Note: the PDK is modified. The flow below ran on IHP SG13G2 with a modified .lib file, in which the cells' delays, pin capacitances and power were randomly rescaled. The results are therefore not those of the original IHP SG13G2. The other PDK files (.lef, .gds, wire RC) are unchanged.

### src/rtl/divider.sv
// Sequential 32-bit signed divider: restoring radix-2, one quotient bit per clock, start/done handshake.
// Optional macro DIVIDER_DIV0_FAST_EN makes divide-by-zero finish one clock after start.
module divider (
  input  logic        clk,
  input  logic        rst,
  input  logic        start,
  input  logic [31:0] a,
  input  logic [31:0] b,
  output logic        busy,
  output logic        done,
  output logic [31:0] q,
  output logic [31:0] r,
  output logic        div0
);

  typedef enum logic [1:0] {IDLE, CALC, FIX} state_t;

  state_t      state;
  logic [31:0] quo;      // dividend magnitude, shifted out as quotient bits shift in
  logic [31:0] dvs;
  logic [31:0] raw_a;
  logic [32:0] rem;
  logic [4:0]  cnt;
  logic        sq;
  logic        sr;
  logic        bz;

  logic [31:0] abs_a;
  logic [31:0] abs_b;
  logic [32:0] rem_sh;
  logic [32:0] trial;

  // The magnitude of 0x80000000 wraps back to 0x80000000, which is exact as unsigned.
  assign abs_a = a[31] ? -a : a;
  assign abs_b = b[31] ? -b : b;

  always_comb begin
    rem_sh = {rem[31:0], quo[31]};
    trial  = rem_sh - {1'b0, dvs};
  end

  // NOTE: all state here is assigned with <= so every register samples pre-edge values.
  always_ff @(posedge clk) begin
    if (rst) begin
      state <= IDLE;
      busy  <= 1'b0;
      done  <= 1'b0;
      q     <= '0;
      r     <= '0;
      div0  <= 1'b0;
      quo   <= '0;
      dvs   <= '0;
      raw_a <= '0;
      rem   <= '0;
      cnt   <= '0;
      sq    <= 1'b0;
      sr    <= 1'b0;
      bz    <= 1'b0;
    end else begin
      done <= 1'b0;
      case (state)
        IDLE: begin
          if (start) begin
            quo   <= abs_a;
            dvs   <= abs_b;
            raw_a <= a;
            sq    <= a[31] ^ b[31];
            sr    <= a[31];
            bz    <= (b == 32'd0);
            rem   <= '0;
            cnt   <= 5'd31;
            busy  <= 1'b1;
`ifdef DIVIDER_DIV0_FAST_EN
            state <= (b == 32'd0) ? FIX : CALC;
`else
            state <= CALC;
`endif
          end
        end
        CALC: begin
          // A negative trial (MSB set) means the divisor did not fit: restore.
          quo <= {quo[30:0], ~trial[32]};
          rem <= trial[32] ? rem_sh : trial;
          cnt <= cnt - 5'd1;
          if (cnt == 5'd0) state <= FIX;
        end
        FIX: begin
          if (bz) begin
            q    <= 32'hFFFF_FFFF;
            r    <= raw_a;
            div0 <= 1'b1;
          end else begin
            q    <= sq ? -quo : quo;
            r    <= sr ? -rem[31:0] : rem[31:0];
            div0 <= 1'b0;
          end
          done  <= 1'b1;
          busy  <= 1'b0;
          state <= IDLE;
        end
        default: state <= IDLE;
      endcase
    end
  end

endmodule

### config.mk
export PLATFORM = ihp-sg13g2
export DESIGN_NAME = divider
export DESIGN_NICKNAME = d
export VERILOG_FILES = /design/src/rtl/divider.sv
export SDC_FILE = /design/constraint.sdc
export NUM_CORES = 1
export LEC_CHECK = 0
export ABC_AREA = 1
export BUFFER_PORTS_ARGS = -buffer_cell sg13g2_buf_2
export CAP_MARGIN = 20
export CORE_UTILIZATION = 55
export CTS_BUF_LIST = sg13g2_buf_8
export CTS_CLUSTER_DIAMETER = 60
export DETAILED_ROUTE_END_ITERATION = 10
export GPL_TIMING_DRIVEN = 0
export LIB_FILES = /design/modified/sg13g2_stdcell_typ_1p20V_25C.lib
export PLACE_DENSITY = 0.79
export SYNTH_ARGS = -nofsm -noshare
export SYNTH_HDL_FRONTEND = slang
export SYNTH_SLANG_ARGS = --single-unit
### constraint.sdc
create_clock -name clk -period 3.08 [get_ports clk]
set_input_delay 0.154 -clock clk [delete_from_list [all_inputs] [get_ports clk]]
set_output_delay 0.154 -clock clk [all_outputs]
set_load 0.005 [all_outputs]
### ihp-sg13g2_excerpts/config.mk
# Some lines of ihp-sg13g2/config.mk
# A value set with ?= is a default, which the design's own settings replace.
export DONT_USE_CELLS += \
sg13g2_lgcp_1 \
sg13g2_sighold \
sg13g2_slgcp_1 \
sg13g2_dfrbp_2
export IO_PLACER_V ?= Metal2
export IO_PLACER_H ?= Metal3
export MIN_ROUTING_LAYER    ?= Metal2
export MAX_ROUTING_LAYER    ?= Metal5
### ihp-sg13g2_excerpts/tech.lef
# Some lines of ihp-sg13g2/lef/sg13g2_tech.lef
LAYER Metal2
  TYPE ROUTING ;
  DIRECTION VERTICAL ;
  PITCH 0.48 ;
  WIDTH 0.20 ;
END Metal2
LAYER Metal3
  TYPE ROUTING ;
  DIRECTION HORIZONTAL ;
  PITCH 0.42 ;
  WIDTH 0.20 ;
END Metal3
LAYER Metal4
  TYPE ROUTING ;
  DIRECTION VERTICAL ;
  PITCH 0.48 ;
  WIDTH 0.20 ;
END Metal4
LAYER Metal5
  TYPE ROUTING ;
  DIRECTION HORIZONTAL ;
  PITCH 0.42 ;
  WIDTH 0.20 ;
END Metal5
# Some lines of ihp-sg13g2/lef/sg13g2_stdcell.lef
SITE CoreSite
  CLASS CORE ;
  SIZE 0.48 BY 3.78 ;
END CoreSite
### ihp-sg13g2_excerpts/setRC.tcl
# Some lines of ihp-sg13g2/setRC.tcl
# kohm/um and pF/um, for estimates until the routed wires are extracted.
set_layer_rc -layer Metal2 -resistance 2.53519E-03 -capacitance 1.69121E-04
set_layer_rc -layer Metal3 -resistance 1.54329E-03 -capacitance 1.82832E-04
set_layer_rc -layer Metal4 -resistance 6.31424E-04 -capacitance 1.66454E-04
set_layer_rc -layer Metal5 -resistance 6.84051E-04 -capacitance 8.57431E-05
set_wire_rc -signal -resistance 2.07259E-03 -capacitance 1.73072E-04
set_wire_rc -clock -resistance 2.48603E-03 -capacitance 1.44812E-04
### ihp-sg13g2_excerpts/modified/cells.lib
/* modified .lib (not the original values) */
/* Excerpt of the modified library that the flow read. It holds, for a selection of cell families,
   the type with the most total area after synthesis of run 1. It also covers part of the worst
   setup path after layout of run 1. Delay tables are given for some arcs of that path, cut to the
   rows and columns near its slews and loads. Where several tables fit an arc's edges, the slowest
   sets its delay; tables that set no delay on this path are left out. Further tables are examples,
   with their first few index points only. Other cells, attributes and tables are omitted. */
/* /design/modified/sg13g2_stdcell_typ_1p20V_25C.lib (modified) */
library (sg13g2_stdcell_typ_1p20V_25C) {
  delay_model : table_lookup;
  capacitive_load_unit (1,pf);
  leakage_power_unit : "1pW";
  time_unit : "1ns";
  voltage_unit : "1V";
  nom_voltage : 1.2;
  power_lut_template (POWER_7x7ds1) {
    variable_1 : input_transition_time;
    variable_2 : total_output_net_capacitance;
  }
  lu_table_template (TIMING_DELAY_7x7ds1) {
    variable_1 : input_net_transition;
    variable_2 : total_output_net_capacitance;
  }
  power_lut_template (passive_POWER_7x1ds1) {
    variable_1 : input_transition_time;
  }
  cell (sg13g2_a21oi_1) {
    area : 9.072;
    cell_leakage_power : 136.228;
    pin (Y) {
      direction : "output";
      function : "!((A1*A2)+B1)";
    }
    pin (A1) {
      direction : "input";
      capacitance : 0.00235086;
    }
    pin (A2) {
      direction : "input";
      capacitance : 0.0023786;
    }
    pin (B1) {
      direction : "input";
      capacitance : 0.00224507;
    }
  }
  cell (sg13g2_a22oi_1) {
    area : 10.8486;
    pin (Y) {
      direction : "output";
      function : "!((A1*A2)+(B1*B2))";
      timing () {
        related_pin : "B2";
        timing_sense : negative_unate;
        timing_type : combinational;
        when : "(A1 * !A2)";
        cell_rise (TIMING_DELAY_7x7ds1) {
          index_1 ("0.0186, 0.0966");
          index_2 ("0.001, 0.0234, 0.039");
          values ( \
            "0.0830906, 0.308196, 0.461275", \
            "0.130421, 0.36831, 0.521982" \
          );
        }
      }
    }
    pin (A1) {
      direction : "input";
      capacitance : 0.00242082;
    }
    pin (A2) {
      direction : "input";
      capacitance : 0.00241464;
    }
    pin (B1) {
      direction : "input";
      capacitance : 0.00236954;
    }
    pin (B2) {
      direction : "input";
      capacitance : 0.002352;
    }
  }
  cell (sg13g2_and2_1) {
    area : 9.072;
    cell_leakage_power : 162.38;
    pin (X) {
      direction : "output";
      function : "(A*B)";
      timing () {
        related_pin : "A";
        timing_sense : positive_unate;
        timing_type : combinational;
        cell_rise (TIMING_DELAY_7x7ds1) {
          index_1 ("0.0186, 0.0966");
          index_2 ("0.001, 0.0234, 0.039");
          values ( \
            "0.0948054, 0.193167, 0.255663", \
            "0.140837, 0.24059, 0.302977" \
          );
        }
      }
    }
    pin (A) {
      direction : "input";
      capacitance : 0.00195777;
    }
    pin (B) {
      direction : "input";
      capacitance : 0.00195281;
    }
  }
  cell (sg13g2_buf_1) {
    area : 7.2576;
    cell_leakage_power : 100.388;
    pin (X) {
      direction : "output";
      function : "A";
    }
    pin (A) {
      direction : "input";
      capacitance : 0.00221812;
    }
  }
  cell (sg13g2_buf_2) {
    area : 9.072;
    pin (X) {
      direction : "output";
      function : "A";
      timing () {
        related_pin : "A";
        timing_sense : positive_unate;
        timing_type : combinational;
        cell_rise (TIMING_DELAY_7x7ds1) {
          index_1 ("0.0186, 0.0966");
          index_2 ("0.001, 0.0468, 0.078");
          values ( \
            "0.0616751, 0.138822, 0.186964", \
            "0.102859, 0.181195, 0.229284" \
          );
        }
      }
    }
    pin (A) {
      direction : "input";
      capacitance : 0.00256687;
    }
  }
  cell (sg13g2_dfrbpq_1) {
    area : 48.9888;
    cell_leakage_power : 357.361;
    pin (Q) {
      direction : "output";
      function : "IQ";
    }
    pin (CLK) {
      direction : "input";
      capacitance : 0.00290816;
      internal_power () {
        rise_power (passive_POWER_7x1ds1) {
          index_1 ("0.0186, 0.0966");
          values ( \
            "0.0109363, 0.0105539" \
          );
        }
      }
    }
    pin (D) {
      direction : "input";
      capacitance : 0.0014906;
    }
    pin (RESET_B) {
      direction : "input";
      capacitance : 0.00534099;
    }
    ff (IQ,IQN) {
      clear : "RESET_B'";
      clocked_on : "CLK";
      next_state : "D";
    }
  }
  cell (sg13g2_dfrbpq_2) {
    area : 50.8032;
    pin (Q) {
      direction : "output";
      function : "IQ";
      timing () {
        related_pin : "CLK";
        timing_sense : non_unate;
        timing_type : rising_edge;
        cell_fall (TIMING_DELAY_7x7ds1) {
          index_1 ("0.0186, 0.0966, 0.174");
          index_2 ("0.001, 0.0468");
          values ( \
            "0.271877, 0.373545", \
            "0.333128, 0.434679", \
            "0.374391, 0.475934" \
          );
        }
      }
    }
    pin (CLK) {
      direction : "input";
      capacitance : 0.00291801;
    }
    pin (D) {
      direction : "input";
      capacitance : 0.00149444;
    }
    pin (RESET_B) {
      direction : "input";
      capacitance : 0.00538726;
    }
    ff (IQ,IQN) {
      clear : "RESET_B'";
      clocked_on : "CLK";
      next_state : "D";
    }
  }
  cell (sg13g2_inv_1) {
    area : 5.4432;
    cell_leakage_power : 83.1642;
    pin (Y) {
      direction : "output";
      function : "!(A)";
    }
    pin (A) {
      direction : "input";
      capacitance : 0.00272408;
    }
  }
  cell (sg13g2_inv_4) {
    area : 10.8864;
    pin (Y) {
      direction : "output";
      function : "!(A)";
      timing () {
        related_pin : "A";
        timing_sense : negative_unate;
        timing_type : combinational;
        cell_fall (TIMING_DELAY_7x7ds1) {
          index_1 ("0.0966, 0.174, 0.3294");
          index_2 ("0.001, 0.0936, 0.156");
          values ( \
            "0.0393358, 0.144743, 0.191346", \
            "0.0491187, 0.186501, 0.241531", \
            "0.0613214, 0.24902, 0.319893" \
          );
        }
      }
    }
    pin (A) {
      direction : "input";
      capacitance : 0.01066;
    }
  }
  cell (sg13g2_nand2_1) {
    area : 7.2576;
    cell_leakage_power : 99.9321;
    pin (Y) {
      direction : "output";
      function : "!(A*B)";
    }
    pin (A) {
      direction : "input";
      capacitance : 0.00274163;
    }
    pin (B) {
      direction : "input";
      capacitance : 0.00282921;
    }
  }
  cell (sg13g2_nand2_2) {
    area : 10.8864;
    pin (Y) {
      direction : "output";
      function : "!(A*B)";
      timing () {
        related_pin : "A";
        timing_sense : negative_unate;
        timing_type : combinational;
        cell_fall (TIMING_DELAY_7x7ds1) {
          index_1 ("0.0186, 0.0966, 0.174");
          index_2 ("0.001, 0.0468, 0.078");
          values ( \
            "0.0419161, 0.194015, 0.294427", \
            "0.0734829, 0.256526, 0.358158", \
            "0.0912937, 0.310823, 0.41869" \
          );
        }
      }
    }
    pin (A) {
      direction : "input";
      capacitance : 0.00531204;
    }
    pin (B) {
      direction : "input";
      capacitance : 0.00542747;
    }
  }
  cell (sg13g2_nor2_1) {
    area : 7.2576;
    cell_leakage_power : 97.8497;
    pin (Y) {
      direction : "output";
      function : "!(A+B)";
      internal_power () {
        related_pin : "B";
        rise_power (POWER_7x7ds1) {
          index_1 ("0.0186, 0.0966, 0.174");
          index_2 ("0.001, 0.0234, 0.039");
          values ( \
            "0.00255497, 0.00303285, 0.00303571", \
            "0.00245955, 0.00274313, 0.00278376", \
            "0.0026358, 0.00271783, 0.00273961" \
          );
        }
      }
    }
    pin (A) {
      direction : "input";
      capacitance : 0.00294946;
    }
    pin (B) {
      direction : "input";
      capacitance : 0.00283149;
    }
  }
  cell (sg13g2_nor2_2) {
    area : 10.8864;
    pin (Y) {
      direction : "output";
      function : "!(A+B)";
      timing () {
        related_pin : "A";
        timing_sense : negative_unate;
        timing_type : combinational;
        cell_rise (TIMING_DELAY_7x7ds1) {
          index_1 ("0.0186, 0.0966, 0.174");
          index_2 ("0.001, 0.0234");
          values ( \
            "0.0393946, 0.106203", \
            "0.0627281, 0.136898", \
            "0.0745904, 0.16073" \
          );
        }
      }
    }
    pin (A) {
      direction : "input";
      capacitance : 0.00562922;
    }
    pin (B) {
      direction : "input";
      capacitance : 0.00543619;
    }
  }
  cell (sg13g2_o21ai_1) {
    area : 9.072;
    cell_leakage_power : 164.632;
    pin (Y) {
      direction : "output";
      function : "!((A1+A2)*B1)";
      timing () {
        related_pin : "A1";
        timing_sense : negative_unate;
        timing_type : combinational;
        cell_rise (TIMING_DELAY_7x7ds1) {
          index_1 ("0.0186, 0.0966, 0.174");
          index_2 ("0.001, 0.0234, 0.039");
          values ( \
            "0.0601573, 0.201264, 0.297886", \
            "0.0858135, 0.230429, 0.327305", \
            "0.102496, 0.255389, 0.352619" \
          );
        }
      }
      internal_power () {
        related_pin : "B1";
        rise_power (POWER_7x7ds1) {
          index_1 ("0.0186, 0.0966");
          index_2 ("0.001, 0.0234, 0.039");
          values ( \
            "0.00172614, 0.00224959, 0.00224182", \
            "0.00156982, 0.00200902, 0.00204874" \
          );
        }
      }
    }
    pin (A1) {
      direction : "input";
      capacitance : 0.00276467;
    }
    pin (A2) {
      direction : "input";
      capacitance : 0.00273929;
    }
    pin (B1) {
      direction : "input";
      capacitance : 0.0026319;
    }
  }
  cell (sg13g2_tiehi) {
    area : 7.2576;
    cell_leakage_power : 57.4854;
    pin (L_HI) {
      direction : "output";
      function : "1";
    }
  }
  cell (sg13g2_xnor2_1) {
    area : 14.5152;
    cell_leakage_power : 208.401;
    pin (Y) {
      direction : "output";
      function : "!(A^B)";
      timing () {
        related_pin : "B";
        timing_sense : non_unate;
        timing_type : combinational;
        cell_fall (TIMING_DELAY_7x7ds1) {
          index_1 ("0.0186, 0.0966");
          index_2 ("0.001, 0.0234");
          values ( \
            "0.0383818, 0.126083", \
            "0.0621282, 0.159682" \
          );
        }
      }
    }
    pin (A) {
      direction : "input";
      capacitance : 0.00590288;
    }
    pin (B) {
      direction : "input";
      capacitance : 0.00534273;
    }
  }
}
# results with the modified .lib
=== Cells and area after synthesis of run 1, for the excerpt's cell types ===
{| class="wikitable"
|+ Instances and area
! library cell !! count !! area (µm²)
|-
| dfrbpq_1 || 204 || 9,993.7
|-
| o21ai_1 || 196 || 1,778.1
|-
| nor2_1 || 239 || 1,734.6
|-
| a21oi_1 || 163 || 1,478.7
|-
| xnor2_1 || 98 || 1,422.5
|-
| nand2_1 || 141 || 1,023.3
|-
| a22oi_1 || 89 || 965.5
|-
| inv_1 || 152 || 827.4
|-
| buf_1 || 87 || 631.4
|-
| nor2_2 || 34 || 370.1
|-
| nand2_2 || 25 || 272.2
|-
| inv_4 || 3 || 32.7
|-
| and2_1 || 2 || 18.1
|-
| buf_2 || 1 || 9.1
|-
| tiehi || 1 || 7.3
|-
| other types (15) || 228 || 2,743.4
|-
| total || 1,663 || 23,308.0
|}

=== Slew, load and delay along the final worst setup path of run 1 ===
Loads are pin plus wire capacitance. Wire resistance can move a delay away from a plain table lookup.

* Path kind: register -> register
* Launch clock arrival: 0.2964 ns

{| class="wikitable"
|+ Arcs
! library cell !! timing arc !! edge in and out !! wire delay to the input (ns) !! input transition (ns) !! fanout !! load capacitance (pF) !! cell delay (ns) !! output arrival (ns)
|-
| dfrbpq_2 || CLK to Q || rise to fall || 0.0000 || 0.0368 || 2 || 0.0220 || 0.3325 || 0.6289
|-
| nor2_2 || A to Y || fall to rise || 0.0006 || 0.0755 || 2 || 0.0107 || 0.0877 || 0.7172
|-
| inv_2 || A to Y || rise to fall || 0.0001 || 0.0643 || 1 || 0.0066 || 0.0441 || 0.7614
|-
| nor2_2 || A to Y || fall to rise || 0.0001 || 0.0289 || 2 || 0.0185 || 0.0952 || 0.8567
|-
| nand2_2 || A to Y || rise to fall || 0.0006 || 0.0996 || 2 || 0.0176 || 0.1409 || 0.9982
|-
| nor2_2 || A to Y || fall to rise || 0.0003 || 0.1116 || 2 || 0.0136 || 0.1078 || 1.1064
|-
| inv_2 || A to Y || rise to fall || 0.0002 || 0.0849 || 1 || 0.0074 || 0.0524 || 1.1590
|-
| nor2_2 || B to Y || fall to rise || 0.0001 || 0.0344 || 2 || 0.0221 || 0.1017 || 1.2607
|-
| nand2_2 || A to Y || rise to fall || 0.0007 || 0.1242 || 2 || 0.0115 || 0.1247 || 1.3861
|-
| nor2_2 || A to Y || fall to rise || 0.0001 || 0.0922 || 2 || 0.0149 || 0.1071 || 1.4933
|-
| buf_2 || A to X || rise to rise || 0.0003 || 0.0887 || 1 || 0.0093 || 0.1129 || 1.6064
|-
| nand2_2 || A to Y || rise to fall || 0.0002 || 0.0362 || 2 || 0.0121 || 0.0874 || 1.6940
|-
| (+10 left out) || -- || -- || -- || -- || -- || -- || -- || --
|-
| nor2_2 || A to Y || fall to rise || 0.0003 || 0.1137 || 2 || 0.0157 || 0.1157 || 2.7946
|-
| nand2_2 || A to Y || rise to fall || 0.0003 || 0.0933 || 2 || 0.0099 || 0.1076 || 2.9025
|-
| nor2_2 || B to Y || fall to rise || 0.0000 || 0.0791 || 2 || 0.0124 || 0.0871 || 2.9897
|-
| nand2_2 || A to Y || rise to fall || 0.0002 || 0.0752 || 2 || 0.0127 || 0.1093 || 3.0991
|-
| nor2_2 || B to Y || fall to rise || 0.0002 || 0.0855 || 2 || 0.0184 || 0.1105 || 3.2097
|-
| inv_4 || A to Y || rise to fall || 0.0003 || 0.0991 || 2 || 0.0090 || 0.0489 || 3.2589
|-
| nor3_2 || C to Y || fall to rise || 0.0000 || 0.0321 || 2 || 0.0118 || 0.0992 || 3.3581
|-
| a21oi_2 || A1 to Y || rise to fall || 0.0002 || 0.1158 || 2 || 0.0095 || 0.1523 || 3.5105
|-
| a21oi_2 || B1 to Y || fall to rise || 0.0001 || 0.1039 || 2 || 0.0098 || 0.1632 || 3.6738
|-
| buf_1 || A to X || rise to rise || 0.0000 || 0.1336 || 1 || 0.0065 || 0.1201 || 3.7940
|-
| xnor2_1 || B to Y || rise to fall || 0.0001 || 0.0430 || 1 || 0.0030 || 0.0541 || 3.8482
|-
| a22oi_1 || B2 to Y || fall to rise || 0.0000 || 0.0408 || 1 || 0.0048 || 0.1349 || 3.9831
|}

* Arrival: 3.9831 ns
* Required time: 3.1159 ns
* Slack: -0.8672 ns

# results with the modified .lib
==> flow_summary.yaml, run 1 <==
global_routing:
  grt_max_degree: 11
  overflow: 0
  antenna_found_initial: 0
  grt_pass1_wl_um: 102000
  grt_pass1_vias: 14132
  grtUsageTotal_pct: 15.4
placement:
  routabilityCongestion: 0.500
  dp_hpwl_um: 46900
  io_buffers: 131
  dpl_cell_area_um2: 26600
clock_tree:
  postCtsHoldBufs: 0
  path_clk_slew_ns: 0.04
  clock_path_buffers: 3
  clk_latency_ns: 0.31
  cts_tree: "done"
  cts_root_buf: "buf_8"
  cts.sink_count: 204
  numCtsBuffers: 33
  cts_max_level: 2
run:
  max-cap-violations: 0
final_layout:
  layout_commonest_cell: "buf_1"
  nets: 2543
  area_growth_pct: 33.7
  n_antenna_cell: 0
  fin_util_pct: 74.3
  drive_above_1_share_pct: 18.7
  design_area_um2: 31200
  final_cell_mix: "buf_1 (492), nor2_1 (211), tiehi (204)"
drt:
  dr.first_iter.drc_count: 1461
  drc: 0
  avgViaCountPerCell: 6.00
  route.metal4.wl_um: 9350
  wirelength_um: 68000
  vias: 14910
  drt-metal2-wl_um: 33900
  wl_metal3_um: 24400
  wl_per_cell_um: 27.3
  drtPass1Iterations: 7
  drtAntennaViolNets: 0
floorplanning:
  initial_core_util_pct: 55.6
  taps: 0
  dieHeight_um: 241
  core_area_um2: 41900
  fp.dieArea_um2: 58000
  fp.dieW_um: 241
  row_count: 54
  io_pins: 134
yosys:
  ys_types: 30
  ys.warnings.count: 1
  synthCells: 1663
  synth_seq_cells: 204
  netlist_area_um2: 23300
  avgSynthCellArea_um2: 14.0
  yosysSeqAreaShare_pct: 42.9
setup_path:
  crit_start: "quo[0]"
  critPathMaxFanout: 2
  rrSetupSlack_ns: -0.87
  cpMostUsedCell: "nor2_2"
  arrival_ns: 3.98
  r2r_end: "q[30]"
  end_kind: "flip-flop"
  slowest_stage: "dfrbpq_2"
  crit_type: "flip-flop to flip-flop"
  critPathMaxStageDelay_ns: 0.33
  rr_startpoint: "quo[0]"
  rr_worst_depth: 33
  worstSetupStartpointType: "flip-flop"
  required_ns: 3.12
timing:
  period_needed_ns: 3.95
  finClkSkew_ns: 0.0136
  rsz0062_at_grt: "yes"
  drv_fanout: 0
  layout_setup_ws_ns: -0.867
  slew_headroom_pct: 84.5
  worst_pin_slew_ns: 0.388
  slew_viol_final: 0
  hold_viol: 0
  finalSetupViolCount: 64
  fmax_ghz: 0.253
  finalCritPeriodShare_pct: 128
power:
  power_density_nw_per_um2: 320
  cellLeakagePower_nw: 870
  peakVddDrop_uv: 15200
worst_hold_path:
  min_to: "done"
  min_delay_path_depth: 2
  hp-start: "rst"
  worstHoldPathType: "primary input to flip-flop"
outcome:
  status: "complete, but fails checks"
  violations: "negative setup slack"
Yosys cell counts, drive strengths merged:
master	n	area, um^2
a21o	4	50.8
a21oi	166	1520
a221oi	11	160
a22oi	89	966
and2	2	18.1
buf	106	1010
dfrbpq	204	9990
inv	162	911
nand2	166	1300
nand2b	16	216
nand3	25	227
nor2	273	2100
nor2b	85	865
nor3	39	477
nor4	2	21.8
o21ai	196	1780
tiehi	1	7.26
xnor2	98	1420
xor2	18	261
sequential cells by signal, summed over array words and instances, names as in the netlist:
signal and count:
bz 1, quo 32, sq 1, rem 32, q 32, div0 1
state 2, busy 1, raw_a 32, r 32, dvs 32, cnt 5
done 1
cell type report:
class | count | area [um^2]
plain buffers | 105 | 1040
inverters | 162 | 920
flip-flops and latches | 204 | 10000
multi-input cells | 1190 | 11800
clock buffers | 34 | 802
repair buffers | 576 | 5030
clock inverters | 11 | 70.8
fillers | 1880 | 10800
tie cells | 204 | 1480
where the power goes:
group	internal, mW	switching [mW]
Combinational	2.39	1.67
Clock	1.27	0.718
Sequential	3.81	0.109
cell families (layout without fill, tap and decap cells):
| family | count (synthesis) | in the layout | share of synthesized area [%] |
|---|---|---|---|
| AO/OA/AOI/OAI | 466 | 466 | 19.2 |
| XOR/XNOR | 116 | 116 | 7.22 |
| buffers and inverters | 268 | 888 | 8.24 |
| flip-flops | 204 | 204 | 42.9 |
| other | 1 | 204 | 0.0311 |
| AND/OR/NAND/NOR | 608 | 608 | 22.4 |
routing by layer:
metal	vias to the layer above	GRT usage, %	part of all wire [%]
Metal5	-	0	0.42
Metal4	34	3.88	14
Metal3	1069	19.5	36
Metal2	6734	41.0	50
Metal1	7073	-	-
through the flow:
step	TNS (ns)	power, mW	cells	setup WS, ns	hold WS [ns]
after floorplan	-0.0127	5.48	1866	-0.0127	0.252
after CTS	-17.43	9.57	2543	-0.412	0.0563
after detailed placement	-29.25	6.02	2083	-0.715	0.392
final	-35.76	9.97	2486	-0.867	0.0730
after global placement	-18.55	5.86	1997	-0.547	0.393
after global routing	-52.38	10.4	2486	-1.20	0.0607
critical path, delay by kind of cell (launching register included):
family / cells / cell delay [ns]
simple gates: 24 / 2.49
buf+inv: 5 / 0.37
flops: 1 / 0.33
xor+xnor: 1 / 0.05
compound gates: 3 / 0.44
timing repair:
item                       CTS  global route
gates resized for setup     76           114
setup endpoints to repair   55            77
gates cloned                 0             0
setup buffers              422           101
pin swaps                   28            86
worst max-delay path by stage:
stage                          to  depth (start not counted)
after floorplan             q[31]                         32
after global placement     rem[3]                         36
after detailed placement  rem[17]                         36
after CTS                    q[4]                         43
after global routing        q[31]                         33
final                       q[30]                         33
Power figures use the tool's default switching activity.
==> run 2, diff against run 1 <==
--- a/config.mk
+++ b/config.mk
@@ -9,3 +9,2 @@
 export BUFFER_PORTS_ARGS = -buffer_cell sg13g2_buf_2
-export CAP_MARGIN = 20
 export CORE_UTILIZATION = 55
@@ -16,2 +15,3 @@
 export LIB_FILES = /design/modified/sg13g2_stdcell_typ_1p20V_25C.lib
+export MAX_ROUTING_LAYER = Metal4
 export PLACE_DENSITY = 0.79
==> constraint.sdc (replaced) <==
create_clock -name clk -period 3.08 [get_ports clk]
set_input_delay 0.308 -clock clk [delete_from_list [all_inputs] [get_ports clk]]
set_output_delay 0.308 -clock clk [all_outputs]
set_load 0.005 [all_outputs]
# results with the modified .lib
==> run 2 against run 1 <==
Net effect: the flow still finishes with violations (negative setup slack); fmax down 0.64%; clock skew down 0.0081 ns; setup slack worse by 0.026 ns; sequential share of layout area down 0.084 points; clock power about the same.
==> flow_summary.yaml, run 2 (synthesized netlist as in run 1, its figures left out) <==
power:
  peakVddDrop_uv: 12000
  cellLeakagePower_nw: 865
  power_density_nw_per_um2: 321
setup_path:
  cpMostUsedCell: "nor2_2"
  worstSetupStartpointType: "flip-flop"
  rrSetupSlack_ns: -0.89
  crit_type: "flip-flop to flip-flop"
  slowest_stage: "dfrbpq_2"
  end_kind: "flip-flop"
  arrival_ns: 4.02
  required_ns: 3.13
  critPathMaxStageDelay_ns: 0.33
  critPathMaxFanout: 2
final_layout:
  drive_above_1_share_pct: 19.1
  n_antenna_cell: 0
  multi_input_area_um2: 11900
  fill_cells: 1877
  stdcell_count: 2489
  fin_util_pct: 74.5
  final_cell_mix: "buf_1 (493), nor2_1 (209), tiehi (204)"
  area_growth_pct: 34.0
  layout_commonest_cell: "buf_1"
  final-seq-area_um2: 10000
  nets: 2546
timing:
  finClkSkew_ns: 0.00552
  fmax_ghz: 0.252
  rsz0062_at_grt: "yes"
  layout_setup_ws_ns: -0.893
  finalCritPeriodShare_pct: 129
  tns_ns: -37.41
  hold_viol: 0
  finalSetupViolCount: 67
  slew_viol_final: 0
  timing.hold.ws_ns: 0.226
  slew_headroom_pct: 84.6
  worst_pin_slew_ns: 0.387
  drv_fanout: 0
  period_needed_ns: 3.97
placement:
  io_buffers: 131
  place_inst: 2083
  dp_hpwl_um: 46900
  routabilityCongestion: 0.618
  post-place-ws_ns: -0.715
global_routing:
  grt_max_degree: 11
  grtUsageTotal_pct: 21.3
  antenna_found_initial: 0
  grt_pass1_wl_um: 103000
  overflow: 0
  grt_pass1_vias: 14215
floorplanning:
  core_area_um2: 41900
  io_pins: 134
  dieHeight_um: 241
  row_count: 54
  taps: 0
  fp.dieArea_um2: 58000
  initial_core_util_pct: 55.6
  fp.dieW_um: 241
clock_tree:
  clock_path_buffers: 3
  numCtsBuffers: 33
  cts_tree: "done"
  cts_max_level: 2
  cts.sink_count: 204
  path_clk_slew_ns: 0.04
  cts_root_buf: "buf_8"
  clk_latency_ns: 0.31
  postCtsHoldBufs: 0
outcome:
  violations: "negative setup slack"
  status: "complete, but fails checks"
run:
  max-cap-violations: 0
drt:
  wirelength_um: 68300
  wl_per_cell_um: 27.4
  drc: 0
  avgViaCountPerCell: 6.03
  drtAntennaViolNets: 0
  drtPass1Iterations: 5
  vias: 15005
  dr.first_iter.drc_count: 1435
worst_hold_path:
  worstHoldPathType: "primary input to flip-flop"
-- run 2: cell types whose count changed in the layout (fill, tap and decap cells not counted), moves of 2 or more --
cell | before | now
a21oi_1 | 140 | 135
nor2_2 | 62 | 64
nand2_1 | 120 | 118
a21oi_2 | 26 | 31
nand2_2 | 46 | 48
nor2_1 | 211 | 209
-- run 2: final cells by class --
cell class	instances	share of cell area, %
Buffer	105	3.32
Clock buffer	34	2.57
Timing Repair Buffer	579	16.2
Inverter	162	2.94
Sequential cell	204	32.0
Clock inverter	11	0.226
Tie cell	204	4.74
Multi-Input combinational cell	1190	38.0
-- run 2: metal layers --
| layer | track usage (%) | vias to the layer above | wire, um |
|---|---|---|---|
| Metal1 | - | 7077 | - |
| Metal2 | 41.0 | 6766 | 33400 |
| Metal3 | 19.4 | 1162 | 24900 |
| Metal4 | 3.97 | 0 | 9960 |
| Metal5 | - | - | 0 |
-- run 2: critical path: cells and delay by family, from the launching register on --
family	cells	cell delay, ns
buffers and inverters	4	0.25
flip-flops	1	0.33
AO/OA/AOI/OAI	4	0.53
XOR/XNOR	1	0.10
AND/OR/NAND/NOR	24	2.50
-- run 2: report_power, final --
group / internal, mW / total (mW) / switching (mW)
combinational: 2.42 / 4.11 / 1.69
sequential: 3.81 / 3.92 / 0.109
clock: 1.27 / 1.99 / 0.722
total: 7.50 / 10.0 / 2.52
-- run 2: path summary, 6_finish.rpt --
kind	cells after the start	end	startpoint
setup / recovery	33	q[31]	quo[0]
hold / removal	2	done	rst
setup reg to reg	33	q[31]	quo[0]
hold reg to reg	2	r[31]	r[31]
-- run 2: stage by stage --
stage | cell area, um^2 | power, mW
final | 31200 | 10.0
after global routing | 31200 | 10.4
after CTS | 31000 | 9.57
after detailed placement | 26600 | 6.02
after global placement | 26000 | 5.86
after floorplan | 24800 | 5.48
-- run 2: repair_timing --
action | in CTS | in global routing
setup buffers | 422 | 103
gates cloned | 0 | 0
pin swaps | 29 | 92
setup endpoints to repair | 60 | 80
resized for setup | 76 | 124
==> run 3, diff against run 2 <==
REMOVE_ABC_BUFFERS = 1   (was default)
# results with the modified .lib
==> run 3 against run 2 <==
Net effect: the run still ends with negative setup slack unresolved; fmax is 3.8% lower; critical path type unchanged; utilization is 1.9 points higher; sequential cell count stayed put; worst hold slack better by 0.043 ns.
==> flow_summary.yaml, run 3 (synthesized netlist as in run 1, its figures left out) <==
outcome:
  status: "complete, but fails checks"
  violations: "negative setup slack"
placement:
  io_buffers: 133
  dp_hpwl_um: 40400
  post-place-ws_ns: -1.07
  routabilityCongestion: 0.609
drt:
  route.metal4.wl_um: 11200
  drt-metal2-wl_um: 33000
  dr.first_iter.drc_count: 1813
  avgViaCountPerCell: 6.06
  vias: 15823
  wl_metal3_um: 26000
  wl_per_cell_um: 26.9
  drtAntennaViolNets: 0
  drtPass1Iterations: 5
  wirelength_um: 70100
  drc: 0
clock_tree:
  cts_root_buf: "buf_8"
  postCtsHoldBufs: 0
  clock_path_buffers: 3
  cts_max_level: 2
  clk_latency_ns: 0.31
  path_clk_slew_ns: 0.04
  numCtsBuffers: 33
  cts.sink_count: 204
  cts_tree: "done"
setup_path:
  cpMostUsedCell: "buf_1"
  required_ns: 3.16
  arrival_ns: 4.21
  worstSetupStartpointType: "flip-flop"
  end_kind: "flip-flop"
  rr_startpoint: "rem[0]"
  crit_type: "flip-flop to flip-flop"
  critPathMaxFanout: 5
  crit_start: "rem[0]"
  slowest_stage: "dfrbpq_2"
  critPathMaxStageDelay_ns: 0.36
floorplanning:
  dieHeight_um: 241
  taps: 0
  fp.dieW_um: 241
  row_count: 54
  io_pins: 134
  initial_core_util_pct: 55.6
  fp.dieArea_um2: 58000
  core_area_um2: 41900
timing:
  hold_viol: 0
  finalCritPeriodShare_pct: 134
  rsz0062_at_grt: "yes"
  layout_setup_ws_ns: -1.05
  finClkSkew_ns: 0.0114
  worst_pin_slew_ns: 0.359
  finalSetupViolCount: 74
  drv_fanout: 0
  fmax_ghz: 0.242
  slew_headroom_pct: 85.7
  slew_viol_final: 0
  period_needed_ns: 4.13
global_routing:
  overflow: 0
  grt_pass1_wl_um: 95100
  grtUsageTotal_pct: 19.2
  grt_max_degree: 9
  grt_pass1_vias: 13825
  antenna_found_initial: 0
worst_hold_path:
  worstHoldPathType: "primary input to flip-flop"
  hp-start: "b[12]"
power:
  p_total_mw: 10.6
  power_density_nw_per_um2: 330
  cellLeakagePower_nw: 841
  peakVddDrop_uv: 12300
final_layout:
  nets: 2669
  layout_commonest_cell: "buf_1"
  area_growth_pct: 37.4
  fin_util_pct: 76.4
  final_cell_mix: "buf_1 (614), nor2_1 (213), tiehi (204)"
  drive_above_1_share_pct: 18.4
  n_antenna_cell: 0
run:
  max-cap-violations: 0
## run 3: changes by cell type in the layout (fill, tap and decap cells not counted), sizes merged
| cell | before | now |
|---|---|---|
| buf | 718 | 841 |
| inv | 173 | 170 |
## run 3: area by class of cell
type / instances / area [um^2]
clock buffer: 34 / 802
clock inverter: 8 / 58.1
inverter: 162 / 934
tie: 204 / 1480
multi-input combinational: 1190 / 11900
timing repair buffer: 807 / 6880
fill: 1728 / 9910
sequential: 204 / 10000
## run 3: critical path: cells and delay by family, from the launching register on
kind                      cells  cell delay, ns
DFF                           1            0.36
AOI/OAI and AO/OA             1            0.13
buffers and inverters        26            2.16
and+or+nand+nor              10            1.10
xor gates and xnor gates      1            0.16
## run 3: worst paths after layout
kind | endpoint | slack [ns] | cells past startpoint
max reg2reg | r[11] | -1.05 | 38
max | r[11] | -1.05 | 38
min | dvs[12] | 0.27 | 3
min reg2reg | r[31] | 0.46 | 2
## run 3: metal layers
metal   track usage, %  share of wire [%]
Metal2            35.8                 47
Metal3            19.2                 37
Metal4            2.50                 16
Metal5               -                  0
## run 3: repair_timing
action | 4_1_cts | 5_1_grt
pin swaps | 38 | 98
setup buffers | 370 | 303
endpoints found under the setup margin | 59 | 80
resized for setup | 85 | 151
hold endpoints to repair | 0 | 0
## run 3: through the flow
step | instances | instance area, um^2 | TNS, ns | hold WS, ns
after floorplan | 1760 | 23800 | -8.25 | 0.387
after global placement | 1893 | 25000 | -283.64 | 0.428
after detailed placement | 2039 | 26000 | -34.93 | 0.436
after CTS | 2443 | 30000 | -13.19 | 0.262
after global routing | 2609 | 32000 | -61.45 | 0.255
final | 2609 | 32000 | -47.49 | 0.269
## run 3: where the power goes
part | switching (mW) | internal, mW
Sequential | 0.125 | 3.81
Combinational | 1.83 | 2.80
Clock | 0.740 | 1.27
Total | 2.70 | 7.88
